--- src/rtl/sampler_pkg.sv ---
// Shared types and helpers for the candidate sampler.
// Holds the FSM state set, the LFSR tap mask and beat sizing.
package sampler_pkg;

  typedef enum logic [2:0] {
    S_IDLE  = 3'd0,
    S_FILL  = 3'd1,
    S_CHECK = 3'd2,
    S_OFFER = 3'd3,
    S_DONE  = 3'd4
  } state_e;

  localparam logic [31:0] LFSR_MASK = 32'h8020_0003;

  function automatic int fill_beats(input int w);
    return (w + 31) / 32;
  endfunction

  function automatic logic [31:0] lfsr_step(
    input logic [31:0] x
  );
    logic [31:0] r;
    r = x >> 1;
    if (x[0]) r = r ^ LFSR_MASK;
    return r;
  endfunction

endpackage

--- src/rtl/lfsr32.sv ---
// 32-bit Galois LFSR with seed load and step enable.
// A zero seed is replaced by DEF_SEED so the LFSR never locks up.
module lfsr32
  import sampler_pkg::*;
#(
  parameter logic [31:0] DEF_SEED = 32'h0000_0001
) (
  input  logic        clk,
  input  logic        rst_n,
  input  logic        load,
  input  logic [31:0] seed,
  input  logic        step,
  output logic [31:0] q
);

  logic [31:0] q_q;
  logic [31:0] q_d;

  // next state: load wins over step
  always_comb begin
    q_d = q_q;
    if (load) begin
      q_d = (seed == 32'h0) ? DEF_SEED : seed;
    end else if (step) begin
      q_d = lfsr_step(q_q);
    end
  end

  // state register
  always_ff @(posedge clk or negedge rst_n) begin
    if (!rst_n) q_q <= DEF_SEED;
    else        q_q <= q_d;
  end

  assign q = q_q;

endmodule

--- src/rtl/candidate_sampler.sv ---
// Rejection sampler: fills random candidates from an LFSR,
// keeps those the external checker accepts, streams them out.
module candidate_sampler
  import sampler_pkg::*;
#(
  parameter int          VEC_W     = 394,
  parameter int          MAX_TRIES = 1024,
  parameter logic [31:0] DEF_SEED  = 32'h0000_0001
) (
  input  logic             clk,
  input  logic             rst_n,
  input  logic             start,
  input  logic             seed_load,
  input  logic [31:0]      seed,
  input  logic [15:0]      num_samples,
  output logic [VEC_W-1:0] cand_o,
  input  logic             sat_i,
  output logic             sample_valid,
  input  logic             sample_ready,
  output logic [VEC_W-1:0] sample_data,
  output logic             busy,
  output logic             done,
  output logic             timeout,
  output logic [31:0]      tries_cnt,
  output logic [15:0]      hits_cnt
);

  localparam int FILL_BEATS = fill_beats(VEC_W);
  localparam logic [15:0] LAST_BEAT =
    16'(FILL_BEATS - 1);
  localparam logic [31:0] MAX_T = 32'(MAX_TRIES);

  state_e           state_q, state_d;
  logic [VEC_W-1:0] cand_q, cand_d;
  logic [15:0]      beat_q, beat_d;
  logic [31:0]      tries_q, tries_d;
  logic [15:0]      hits_q, hits_d;
  logic [31:0]      fail_q, fail_d;
  logic [15:0]      num_q, num_d;
  logic             to_q, to_d;

  logic             lfsr_load;
  logic             lfsr_step_en;
  logic [31:0]      lfsr_q;

  lfsr32 #(
    .DEF_SEED (DEF_SEED)
  ) u_lfsr (
    .clk   (clk),
    .rst_n (rst_n),
    .load  (lfsr_load),
    .seed  (seed),
    .step  (lfsr_step_en),
    .q     (lfsr_q)
  );

  // FSM next state and datapath updates
  always_comb begin
    state_d      = state_q;
    cand_d       = cand_q;
    beat_d       = beat_q;
    tries_d      = tries_q;
    hits_d       = hits_q;
    fail_d       = fail_q;
    num_d        = num_q;
    to_d         = to_q;
    lfsr_load    = 1'b0;
    lfsr_step_en = 1'b0;
    unique case (state_q)
      S_IDLE: begin
        lfsr_load = seed_load;
        if (start) begin
          tries_d = 32'h0;
          hits_d  = 16'h0;
          fail_d  = 32'h0;
          to_d    = 1'b0;
          beat_d  = 16'h0;
          num_d   = num_samples;
          state_d = (num_samples == 16'h0) ?
                    S_DONE : S_FILL;
        end
      end
      S_FILL: begin
        // beat shifted in is the LFSR's new value
        lfsr_step_en = 1'b1;
        cand_d = {cand_q[VEC_W-33:0],
                  lfsr_step(lfsr_q)};
        beat_d = beat_q + 16'd1;
        if (beat_q == LAST_BEAT) begin
          beat_d  = 16'h0;
          state_d = S_CHECK;
        end
      end
      S_CHECK: begin
        if (tries_q != 32'hFFFF_FFFF)
          tries_d = tries_q + 32'd1;
        if (sat_i) begin
          fail_d  = 32'h0;
          state_d = S_OFFER;
        end else begin
          fail_d = fail_q + 32'd1;
          if (fail_q + 32'd1 >= MAX_T) begin
            to_d    = 1'b1;
            state_d = S_DONE;
          end else begin
            state_d = S_FILL;
          end
        end
      end
      S_OFFER: begin
        if (sample_ready) begin
          hits_d  = hits_q + 16'd1;
          state_d = (hits_q + 16'd1 == num_q) ?
                    S_DONE : S_FILL;
        end
      end
      S_DONE: begin
        state_d = S_IDLE;
      end
      default: begin
        state_d = S_IDLE;
      end
    endcase
  end

  // state and datapath registers
  always_ff @(posedge clk or negedge rst_n) begin
    if (!rst_n) begin
      state_q <= S_IDLE;
      cand_q  <= '0;
      beat_q  <= 16'h0;
      tries_q <= 32'h0;
      hits_q  <= 16'h0;
      fail_q  <= 32'h0;
      num_q   <= 16'h0;
      to_q    <= 1'b0;
    end else begin
      state_q <= state_d;
      cand_q  <= cand_d;
      beat_q  <= beat_d;
      tries_q <= tries_d;
      hits_q  <= hits_d;
      fail_q  <= fail_d;
      num_q   <= num_d;
      to_q    <= to_d;
    end
  end

  assign cand_o       = cand_q;
  assign sample_data  = cand_q;
  assign sample_valid = (state_q == S_OFFER);
  assign busy         = (state_q == S_FILL)  ||
                        (state_q == S_CHECK) ||
                        (state_q == S_OFFER);
  assign done         = (state_q == S_DONE);
  assign timeout      = to_q;
  assign tries_cnt    = tries_q;
  assign hits_cnt     = hits_q;

endmodule
--- config.mk ---
export PLATFORM = ihp-sg13g2
export DESIGN_NAME = candidate_sampler
export DESIGN_NICKNAME = d
export VERILOG_FILES = /design/src/rtl/sampler_pkg.sv /design/src/rtl/lfsr32.sv /design/src/rtl/candidate_sampler.sv
export SDC_FILE = /design/constraint.sdc
export NUM_CORES = 1
export LEC_CHECK = 0
export BUFFER_PORTS_ARGS = -buffer_cell sg13g2_buf_2
export CORE_MARGIN = 20
export CORE_UTILIZATION = 50
export DETAILED_ROUTE_END_ITERATION = 10
export GPL_ROUTABILITY_DRIVEN = 0
export PLACE_DENSITY = 0.8
export SYNTH_ARGS = -nofsm -noshare
export SYNTH_HDL_FRONTEND = slang
export SYNTH_SLANG_ARGS = --single-unit
--- constraint.sdc ---
create_clock -name clk -period 2.4 [get_ports clk]
set_input_delay 0.12 -clock clk [delete_from_list [all_inputs] [get_ports clk]]
set_output_delay 0.12 -clock clk [all_outputs]
set_load 0.02 [all_outputs]
--- ihp-sg13g2_excerpts/config.mk ---
# Excerpt of ihp-sg13g2/config.mk
# A value set with ?= is a default, which the design's own settings replace.
export DONT_USE_CELLS += \
sg13g2_lgcp_1 \
sg13g2_sighold \
sg13g2_slgcp_1 \
sg13g2_dfrbp_2
export MIN_ROUTING_LAYER    ?= Metal2
export MAX_ROUTING_LAYER    ?= Metal5
--- ihp-sg13g2_excerpts/tech.lef ---
# Excerpt of ihp-sg13g2/lef/sg13g2_tech.lef
LAYER Metal2
  TYPE ROUTING ;
  DIRECTION VERTICAL ;
  PITCH 0.48 ;
  WIDTH 0.20 ;
END Metal2
LAYER Metal3
  TYPE ROUTING ;
  DIRECTION HORIZONTAL ;
  PITCH 0.42 ;
  WIDTH 0.20 ;
END Metal3
LAYER Metal4
  TYPE ROUTING ;
  DIRECTION VERTICAL ;
  PITCH 0.48 ;
  WIDTH 0.20 ;
END Metal4
LAYER Metal5
  TYPE ROUTING ;
  DIRECTION HORIZONTAL ;
  PITCH 0.42 ;
  WIDTH 0.20 ;
END Metal5
# Excerpt of ihp-sg13g2/lef/sg13g2_stdcell.lef
SITE CoreSite
  CLASS CORE ;
  SIZE 0.48 BY 3.78 ;
END CoreSite
--- ihp-sg13g2_excerpts/setRC.tcl ---
# Excerpt of ihp-sg13g2/setRC.tcl
# Resistance in kohm and capacitance in pF, per um of wire. Final timing uses extracted values instead.
set_layer_rc -layer Metal2 -resistance 2.53519E-03 -capacitance 1.69121E-04
set_layer_rc -layer Metal3 -resistance 1.54329E-03 -capacitance 1.82832E-04
set_layer_rc -layer Metal4 -resistance 6.31424E-04 -capacitance 1.66454E-04
set_layer_rc -layer Metal5 -resistance 6.84051E-04 -capacitance 8.57431E-05
set_wire_rc -signal -resistance 2.07259E-03 -capacitance 1.73072E-04
set_wire_rc -clock -resistance 2.48603E-03 -capacitance 1.44812E-04
--- ihp-sg13g2_excerpts/cells.lib ---
/* Parts of the Liberty data used for synthesis and timing (excerpt, values as in the source). It
   holds, for a selection of cell families, the type with the most total area after synthesis. It
   also covers part of the worst setup path after synthesis. Delay tables are given for some arcs of
   that path, cut to the rows and columns near its slews and loads. Of an arc's conditions, only
   those that set its delay on the path are kept. Further tables are examples, with their first few
   index points only. Everything else is left out. */
/* ihp-sg13g2/lib/sg13g2_stdcell_typ_1p20V_25C.lib */
library (sg13g2_stdcell_typ_1p20V_25C) {
  delay_model : table_lookup;
  capacitive_load_unit (1,pf);
  leakage_power_unit : "1pW";
  time_unit : "1ns";
  voltage_unit : "1V";
  input_threshold_pct_fall : 50;
  input_threshold_pct_rise : 50;
  nom_temperature : 25;
  nom_voltage : 1.2;
  output_threshold_pct_fall : 50;
  output_threshold_pct_rise : 50;
  slew_lower_threshold_pct_fall : 20;
  slew_lower_threshold_pct_rise : 20;
  slew_upper_threshold_pct_fall : 80;
  slew_upper_threshold_pct_rise : 80;
  operating_conditions (sg13g2_stdcell_typ_1p20V_25C) {
    process : 1;
    temperature : 25;
    voltage : 1.2;
  }
  power_lut_template (POWER_7x7ds1) {
    variable_1 : input_transition_time;
    variable_2 : total_output_net_capacitance;
  }
  lu_table_template (TIMING_DELAY_7x7ds1) {
    variable_1 : input_net_transition;
    variable_2 : total_output_net_capacitance;
  }
  power_lut_template (passive_POWER_7x1ds1) {
    variable_1 : input_transition_time;
  }
  cell (sg13g2_a21o_1) {
    area : 12.7008;
    pin (X) {
      direction : "output";
      function : "((A1*A2)+B1)";
      timing () {
        related_pin : "B1";
        timing_sense : positive_unate;
        timing_type : combinational;
        when : "(A1 * !A2)";
        cell_fall (TIMING_DELAY_7x7ds1) {
          index_1 ("0.0186, 0.0966, 0.174");
          index_2 ("0.001, 0.0234, 0.039");
          values ( \
            "0.0901402, 0.154753, 0.190701", \
            "0.12255, 0.187535, 0.223801", \
            "0.146158, 0.212662, 0.249121" \
          );
        }
      }
    }
    pin (A1) {
      direction : "input";
      capacitance : 0.00271758;
    }
    pin (A2) {
      direction : "input";
      capacitance : 0.00280734;
    }
    pin (B1) {
      direction : "input";
      capacitance : 0.00263163;
    }
  }
  cell (sg13g2_buf_1) {
    area : 7.2576;
    cell_leakage_power : 110.317;
    pin (X) {
      direction : "output";
      function : "A";
    }
    pin (A) {
      direction : "input";
      capacitance : 0.00226339;
    }
  }
  cell (sg13g2_buf_8) {
    area : 23.5872;
    pin (X) {
      direction : "output";
      function : "A";
      timing () {
        related_pin : "A";
        timing_sense : positive_unate;
        timing_type : combinational;
        cell_rise (TIMING_DELAY_7x7ds1) {
          index_1 ("0.0186, 0.0966, 0.174");
          index_2 ("0.001, 0.1872");
          values ( \
            "0.0558704, 0.128711", \
            "0.0936785, 0.167695", \
            "0.118276, 0.194256" \
          );
        }
      }
    }
    pin (A) {
      direction : "input";
      capacitance : 0.00856578;
    }
  }
  cell (sg13g2_dfrbpq_1) {
    area : 48.9888;
    cell_leakage_power : 510.516;
    pin (Q) {
      direction : "output";
      function : "IQ";
      timing () {
        related_pin : "CLK";
        timing_sense : non_unate;
        timing_type : rising_edge;
        cell_rise (TIMING_DELAY_7x7ds1) {
          index_1 ("0.0186, 0.0966");
          index_2 ("0.0234, 0.039");
          values ( \
            "0.221556, 0.264872", \
            "0.259702, 0.303134" \
          );
        }
      }
    }
    pin (CLK) {
      direction : "input";
      capacitance : 0.00276968;
      internal_power () {
        rise_power (passive_POWER_7x1ds1) {
          index_1 ("0.0186, 0.0966");
          values ( \
            "0.0110468, 0.0106605" \
          );
        }
      }
    }
    pin (D) {
      direction : "input";
      capacitance : 0.00141962;
    }
    pin (RESET_B) {
      direction : "input";
      capacitance : 0.00508666;
    }
    ff (IQ,IQN) {
      clear : "RESET_B'";
      clocked_on : "CLK";
      next_state : "D";
    }
  }
  cell (sg13g2_mux2_1) {
    area : 18.144;
    cell_leakage_power : 246.339;
    pin (X) {
      direction : "output";
      function : "(!S*A0)+(S*A1)";
      internal_power () {
        related_pin : "S";
        rise_power (POWER_7x7ds1) {
          index_1 ("0.0186, 0.0966, 0.174");
          index_2 ("0.001, 0.0234");
          values ( \
            "0.00907677, 0.00945737", \
            "0.00898543, 0.00934673", \
            "0.00895423, 0.00924473" \
          );
        }
      }
    }
    pin (A0) {
      direction : "input";
      capacitance : 0.00278055;
    }
    pin (A1) {
      direction : "input";
      capacitance : 0.00288461;
    }
    pin (S) {
      direction : "input";
      capacitance : 0.00505031;
    }
  }
  cell (sg13g2_nand4_1) {
    area : 10.8864;
    pin (Y) {
      direction : "output";
      function : "!(A*B*C*D)";
      timing () {
        related_pin : "C";
        timing_sense : negative_unate;
        timing_type : combinational;
        cell_fall (TIMING_DELAY_7x7ds1) {
          index_1 ("0.0186, 0.0966, 0.174");
          index_2 ("0.001, 0.0234, 0.039");
          values ( \
            "0.0791897, 0.257114, 0.379621", \
            "0.10484, 0.287102, 0.410026", \
            "0.122763, 0.31317, 0.436788" \
          );
        }
      }
    }
    pin (A) {
      direction : "input";
      capacitance : 0.00287103;
    }
    pin (B) {
      direction : "input";
      capacitance : 0.00301034;
    }
    pin (C) {
      direction : "input";
      capacitance : 0.00302907;
    }
    pin (D) {
      direction : "input";
      capacitance : 0.00299934;
    }
  }
  cell (sg13g2_o21ai_1) {
    area : 9.072;
    cell_leakage_power : 126.64;
    pin (Y) {
      direction : "output";
      function : "!((A1+A2)*B1)";
    }
    pin (A1) {
      direction : "input";
      capacitance : 0.00337155;
    }
    pin (A2) {
      direction : "input";
      capacitance : 0.0033406;
    }
    pin (B1) {
      direction : "input";
      capacitance : 0.00320963;
    }
  }
}
-- Word level (Yosys, flattened, before mapping)
Index checks and enable logic that the tools add are counted.
- register bits: 542
- word-level logic and storage cells: 72
- bits of input ports: 54
- multiplexer cells: 28
- bitwise operators: 1
- eq/ne operators: 13
- $add $sub $neg: 4
- reduce and logical (&&, ||, !) cells: 16
- magnitude comparators: 1
- operators with widths (cell ; count):
    32-bit two-way mux ; 7
    32-bit case mux with 2 select lines ; 2
    32-bit by 1-bit adder with 32-bit output, second input constant ; 2
    16-bit case mux with 2 select lines ; 2
    16-bit two-way mux ; 3
    16-bit by 1-bit adder with 16-bit output, second input constant ; 2
    32-bit by 11-bit greater-or-equal comparator with 1-bit output, second input constant ; 1
    32-bit zero test ; 1
    32-bit inequality test, second input constant ; 1
    3-bit two-way mux ; 7
    16-bit equality test ; 1
    16-bit by 4-bit equality test with 1-bit output, second input constant ; 1
    16-bit zero test ; 1
    3-bit case mux with 4 select lines ; 1
    2-bit inequality test, second input constant ; 5
    3-bit AND reduction ; 3
    2-bit nonzero test ; 4
    3-bit by 2-bit equality test with 1-bit output, second input constant ; 2
    2-bit AND reduction ; 3
    1-bit two-way mux ; 5
    3-bit inverter with 4-bit output ; 1
    4-bit AND reduction ; 1
    3-bit by 1-bit equality test with 1-bit output, second input constant ; 1
    3-bit equality test, second input constant ; 1
    4 further kinds ; 5

-- Longest topological paths before layout
- depth after elaboration: 5
- mapped depth: 13
- mapped depth without buffers: 7

-- Cells and area by module
Synthesis repeated with hierarchy kept, for this count alone.
- cell total of the unflattened synthesis: 2288
- area total of the unflattened synthesis: 45553.9 sq um
- by module, submodules not included (module ; times used ; cells each ; area each (sq um) ; seq. area each (sq um)):
    candidate_sampler ; 1 ; 2102 ; 42538.3 ; 24984.3
    lfsr32 ; 1 ; 186 ; 3015.5 ; 1567.6

-- Worst setup path after synthesis
OpenSTA, ideal clock, no wires.
- path type: reg2reg
- from: register tries_q[0], in the netlist tries_cnt[0]
- to: register tries_q[30], in the netlist tries_cnt[30]
- period minus slack after synthesis: 1.787 ns
- setup slack: 0.613 ns
- arrival: 1.669 ns
- path buffers: 5
- stages on the path, launching flop included: 13
- path through: dfrbpq_1 > buf_8 > and4_1 > buf_8 > nand4_1 > buf_4 > nor4_2 > buf_8 > and4_1 > buf_8 > nand4_1 > mux2_1 > a21o_1
- word-level cells in the longest chain between the ends: 3
- RTL lines (what ; RTL line ; source):
    start: declaration ; candidate_sampler.sv:36 ; logic [31:0] tries_q, tries_d;
    start signal: assignment ; candidate_sampler.sv:141 ; tries_q <= tries_d;
    32-bit by 1-bit adder with 32-bit output / 32-bit inequality test (equally long branches) ; candidate_sampler.sv:96, candidate_sampler.sv:95 ;
    32-bit two-way mux / 2-bit inequality test (equally long branches) ; n/a ;
    32-bit case mux with 2 select lines / 3-bit AND reduction (equally long branches) ; n/a ;
Parallel ways exist; a longest one is shown, timed or not. The select of a mux whose other input is x is not followed.
A chain may end at the register's enable or synchronous reset.

-- Worst setup path in the final report
- from: register tries_q[0], in the netlist tries_cnt[0]
- to: register tries_q[6], in the netlist tries_cnt[6]
Same word-level chain as after synthesis.

-- Cells and area after synthesis, for the excerpt's cell types
- cells by type (cell ; count ; area of all instances (sq um)):
    dfrbpq_1 ; 542 ; 26551.9
    mux2_1 ; 413 ; 7493.5
    buf_1 ; 535 ; 3882.8
    o21ai_1 ; 121 ; 1097.7
    nand4_1 ; 30 ; 326.6
    a21o_1 ; 18 ; 228.6
    buf_8 ; 7 ; 165.1
    other types (26) ; 631 ; 5847.5
    all cells ; 2297 ; 45593.8

-- Cell delays on the worst setup path before layout
OpenSTA, ideal clock, no wires.
- path type: reg2reg
- launch clock arrival: 0.0000 ns
- arcs (cell ; pins ; edges ; input transition (ns) ; fanout ; load (pF) ; arc delay (ns)):
    dfrbpq_1 ; CLK->Q ; rise->rise ; 0.0000 ; 2 ; 0.0287 ; 0.2272
    buf_8 ; A->X ; rise->rise ; 0.1244 ; 6 ; 0.0176 ; 0.1092
    and4_1 ; A->X ; rise->rise ; 0.0274 ; 1 ; 0.0087 ; 0.1457
    buf_8 ; A->X ; rise->rise ; 0.0619 ; 6 ; 0.0191 ; 0.0840
    nand4_1 ; D->Y ; rise->fall ; 0.0251 ; 1 ; 0.0036 ; 0.1054
    buf_4 ; A->X ; fall->fall ; 0.0905 ; 4 ; 0.0174 ; 0.1084
    nor4_2 ; B->Y ; fall->rise ; 0.0306 ; 1 ; 0.0087 ; 0.1566
    buf_8 ; A->X ; rise->rise ; 0.1475 ; 7 ; 0.0205 ; 0.1177
    and4_1 ; C->X ; rise->rise ; 0.0299 ; 1 ; 0.0087 ; 0.1684
    buf_8 ; A->X ; rise->rise ; 0.0609 ; 9 ; 0.0280 ; 0.0870
    nand4_1 ; C->Y ; rise->fall ; 0.0293 ; 1 ; 0.0050 ; 0.1146
    mux2_1 ; S->X ; fall->fall ; 0.1072 ; 1 ; 0.0026 ; 0.1464
    a21o_1 ; B1->X ; fall->fall ; 0.0343 ; 1 ; 0.0014 ; 0.0979
- arrival: 1.6685 ns
- data required time: 2.2811 ns
- setup slack: 0.6126 ns

==> impl_metrics.tcl <==
set metrics [dict create \
    die_y_um 342.0 \
    violations "fanout limit" \
    internal-power_mw 31.17 \
    wl_per_cell_um 43.80 \
    pwr-share-seq 0.460 \
    synth_cells 2297 \
    clk_latency_ns 0.33 \
    reg2reg_to "tries_cnt[6]" \
    p_clk_frac 0.186 \
    cts_root_buf "buf_16" \
    final_common_cell "buf_2" \
    wl_metal4_mm 8.603 \
    clock_path_buffers 3 \
    min_period_over_period 0.8971 \
    initial_core_util 0.5065 \
    ys_ff_latch 542 \
    tightest_slew_ns 0.6380 \
    required_ns 2.61 \
    detail-route-antenna-nets 0 \
    startpoint "tries_cnt[0]" \
    r2r_slack_ns 0.25 \
    power_switching_mw 15.52 \
    dieArea_mm2 0.1169 \
    whs_ns 0.07363 \
    yosysTopAreaCell "dfrbpq_1" \
    drv_slew 0 \
    clock-sinks 542 \
    syn_nets 2351 \
    crit_fanout 7 \
    drc_errors 0 \
    crit-reg2reg-launch "tries_cnt[0]" \
    grt_pass1_wl_mm 180.4 \
    hp-class "input port to flip-flop" \
    yosys.area.top_type_share 0.5824 \
    grt_max_degree 17 \
    clk_pin_slew_ns 0.02 \
    finalNetCount 3022 \
    synthToLayoutAreaGrowth_pct 23.18 \
    ys_warn_count 1 \
    tap_cells 0 \
    antenna_found_initial 1 \
    start_kind "flip-flop" \
    period_needed_ns 2.153 \
    top_level_ports 894 \
    finalSetupViolations 0 \
    core-area_mm2 0.09002 \
    crit_type "flip-flop to flip-flop" \
    crit_path_max_incr_delay_ns 0.29 \
    antennaDiodeCount 0 \
    pwr_density_cell_mw_per_mm2 831.5 \
    crit_arrival_ns 2.36 \
    hold_viol 0 \
    worst_ir_drop_vdd_mv 13.55 \
    final_cell_mix "905 x buf_2, 542 x dfrbpq_1, 413 x mux2_1" \
    ys.flop_type "dfrbpq_1" \
    relSlewSlack 0.7456 \
    drv_fanout 1 \
    htree_levels 4 \
    grt_pass1_vias 19400 \
    fmax_mhz 464.5 \
    row_count 79 \
    cts_tree "built" \
    cts_buffers 85 \
    synth.yosys.seq_area_share 0.5824 \
    outcome "finished with violations" \
    synth_area_leaders "dfrbpq_1 58%, mux2_1 16%, buf_1 8.5%" \
    drtIter0Drc 1651 \
    wl_metal2_mm 66.86 \
    max_cap_viol_count 0 \
    ys_types 33 \
    clock_skew_ns 0.01048 \
    fillers 4052 \
    setup_tns_ns 0 \
    syn_avg_cell_area_um2 19.85 \
    via_per_inst 6.720 \
    cp_slowest_cell "nor4_2" \
    track_usage 0.1377 \
    dr.pass1.iters 5 \
    cts.repair.resized 0 \
    rsz0062_at_grt "false" \
    reg2reg_depth 10 \
    vias 20020 \
    endpoint "tries_cnt[6]" \
    grt_overflow_total 0 \
    die_w_um 342.0 \
    dr_wl_metal3_mm 54.43 \
    endpoint_kind "flip-flop" \
    pwr-share-comb 0.354 \
    crit_chain "and4_1 > nand4_1 > buf_4 > nor4_2 > nand4_1 > o21ai_1 > buf_1 > buf_1 > a21o_1 > a21o_1" \
    drive_gt1_frac 0.3431 \
    io_buffers 893 \
    dp.final_hpwl_mm 101.7 \
    route.final.wire_length_mm 130.5 \
    p_leak_nw 2635 \
    synth_area_mm2 0.04559 \
    switching_share 0.3324 \
]
what timing repair did:
item / in CTS / in global routing
endpoints found under the hold margin: 47 / 1
setup buffers: 0 / 2
hold buffers: 47 / 1
setup endpoints to repair: 0 / 14
cell type report:
cell class	count	area [µm²]	area share
Inverter	25	136.1	0.002423
Multi-Input combinational cell	1131	14280	0.2542
Sequential cell	542	26550	0.4728
Clock inverter	1	7.258	0.0001292
Clock buffer	97	4400	0.07834
Timing Repair Buffer	1183	10790	0.1921
flip-flops by register name, summed over array words and instances, names as in the netlist:
signal     flops
tries_cnt     32
num_q         16
state_q        3
u_lfsr.q      32
cand_o       394
fail_q        32
timeout        1
hits_cnt      16
beat_q        16
how the worst min path moves through the flow:
stage                               to  cells past startpoint    startpoint  slack (ns)
after floorplan                timeout                      1         start        0.20
after global placement       fail_q[9]                      1     fail_q[9]        0.28
after detailed placement     fail_q[4]                      1     fail_q[4]        0.29
after CTS                 u_lfsr.q[26]                      3      seed[26]       0.002
after global routing          num_q[6]                      1         rst_n        0.05
final                       state_q[1]                      4  sample_ready        0.07
logic make-up (layout without fill, tap and decap cells):
| kind of cell | count (synthesis) | count (layout) | synth area share |
|---|---|---|---|
| flip-flops | 542 | 542 | 0.5824 |
| AO/OA/AOI/OAI | 265 | 265 | 0.05531 |
| multiplexers | 413 | 413 | 0.1644 |
| XOR/XNOR | 22 | 22 | 0.007004 |
| buffers and inverters | 624 | 1306 | 0.1045 |
| AND/OR/NAND/NOR | 431 | 431 | 0.08647 |
worst max-delay path: cells and delay by family, from the launching register on:
kind | cells | cell delay (ns)
AO/OA/AOI/OAI | 3 | 0.36
buffers and inverters | 3 | 0.49
flip-flops | 1 | 0.25
AND/OR/NAND/NOR | 4 | 0.92
power groups by stage:
stage	registers, mW	clock network, mW	logic (mW)
after global placement	21.2	0	16.0
final	21.5	8.68	16.5
after detailed placement	21.4	0	16.2
after global routing	21.8	8.99	17.3
after CTS	21.4	8.65	16.5
after floorplan	21.3	0	9.08
stage by stage:
stage                     utilization  worst slack [ns]  instance area (µm²)  cells  power (mW)
final                          0.6239            0.2469                56160   2979       46.70
after global routing           0.6239           0.07979                56160   2979       48.06
after CTS                      0.6235            0.1356                56120   2976       46.45
after detailed placement       0.5660            0.1968                50950   2831       37.59
after global placement         0.5660            0.3562                50950   2831       37.23
after floorplan                     -            0.6126                45590   2297       30.37
layer usage:
layer	track usage	vias up	share of wire
Metal1	-	9234	-
Metal5	0.002070	-	0.0045
Metal2	0.3432	9860	0.51
Metal4	0.01998	56	0.066
Metal3	0.2018	870	0.42
cell usage after synthesis (7+ instances only):
library cell / instances
or2_1: 7
nand4_1: 30
nand2_1: 87
a21o_1: 18
nor4_1: 24
buf_1: 535
nor3_1: 14
nor2_1: 90
and2_1: 51
dfrbpq_1: 542
or3_1: 9
nand2b_1: 14
inv_1: 25
and3_1: 14
a21oi_1: 111
o21ai_1: 121
nand3b_1: 10
and4_1: 11
mux2_1: 413
buf_8: 7
nand3_1: 57
buf_2: 51
xor2_1: 16
a22oi_1: 8
Power figures use the tool's default switching activity.
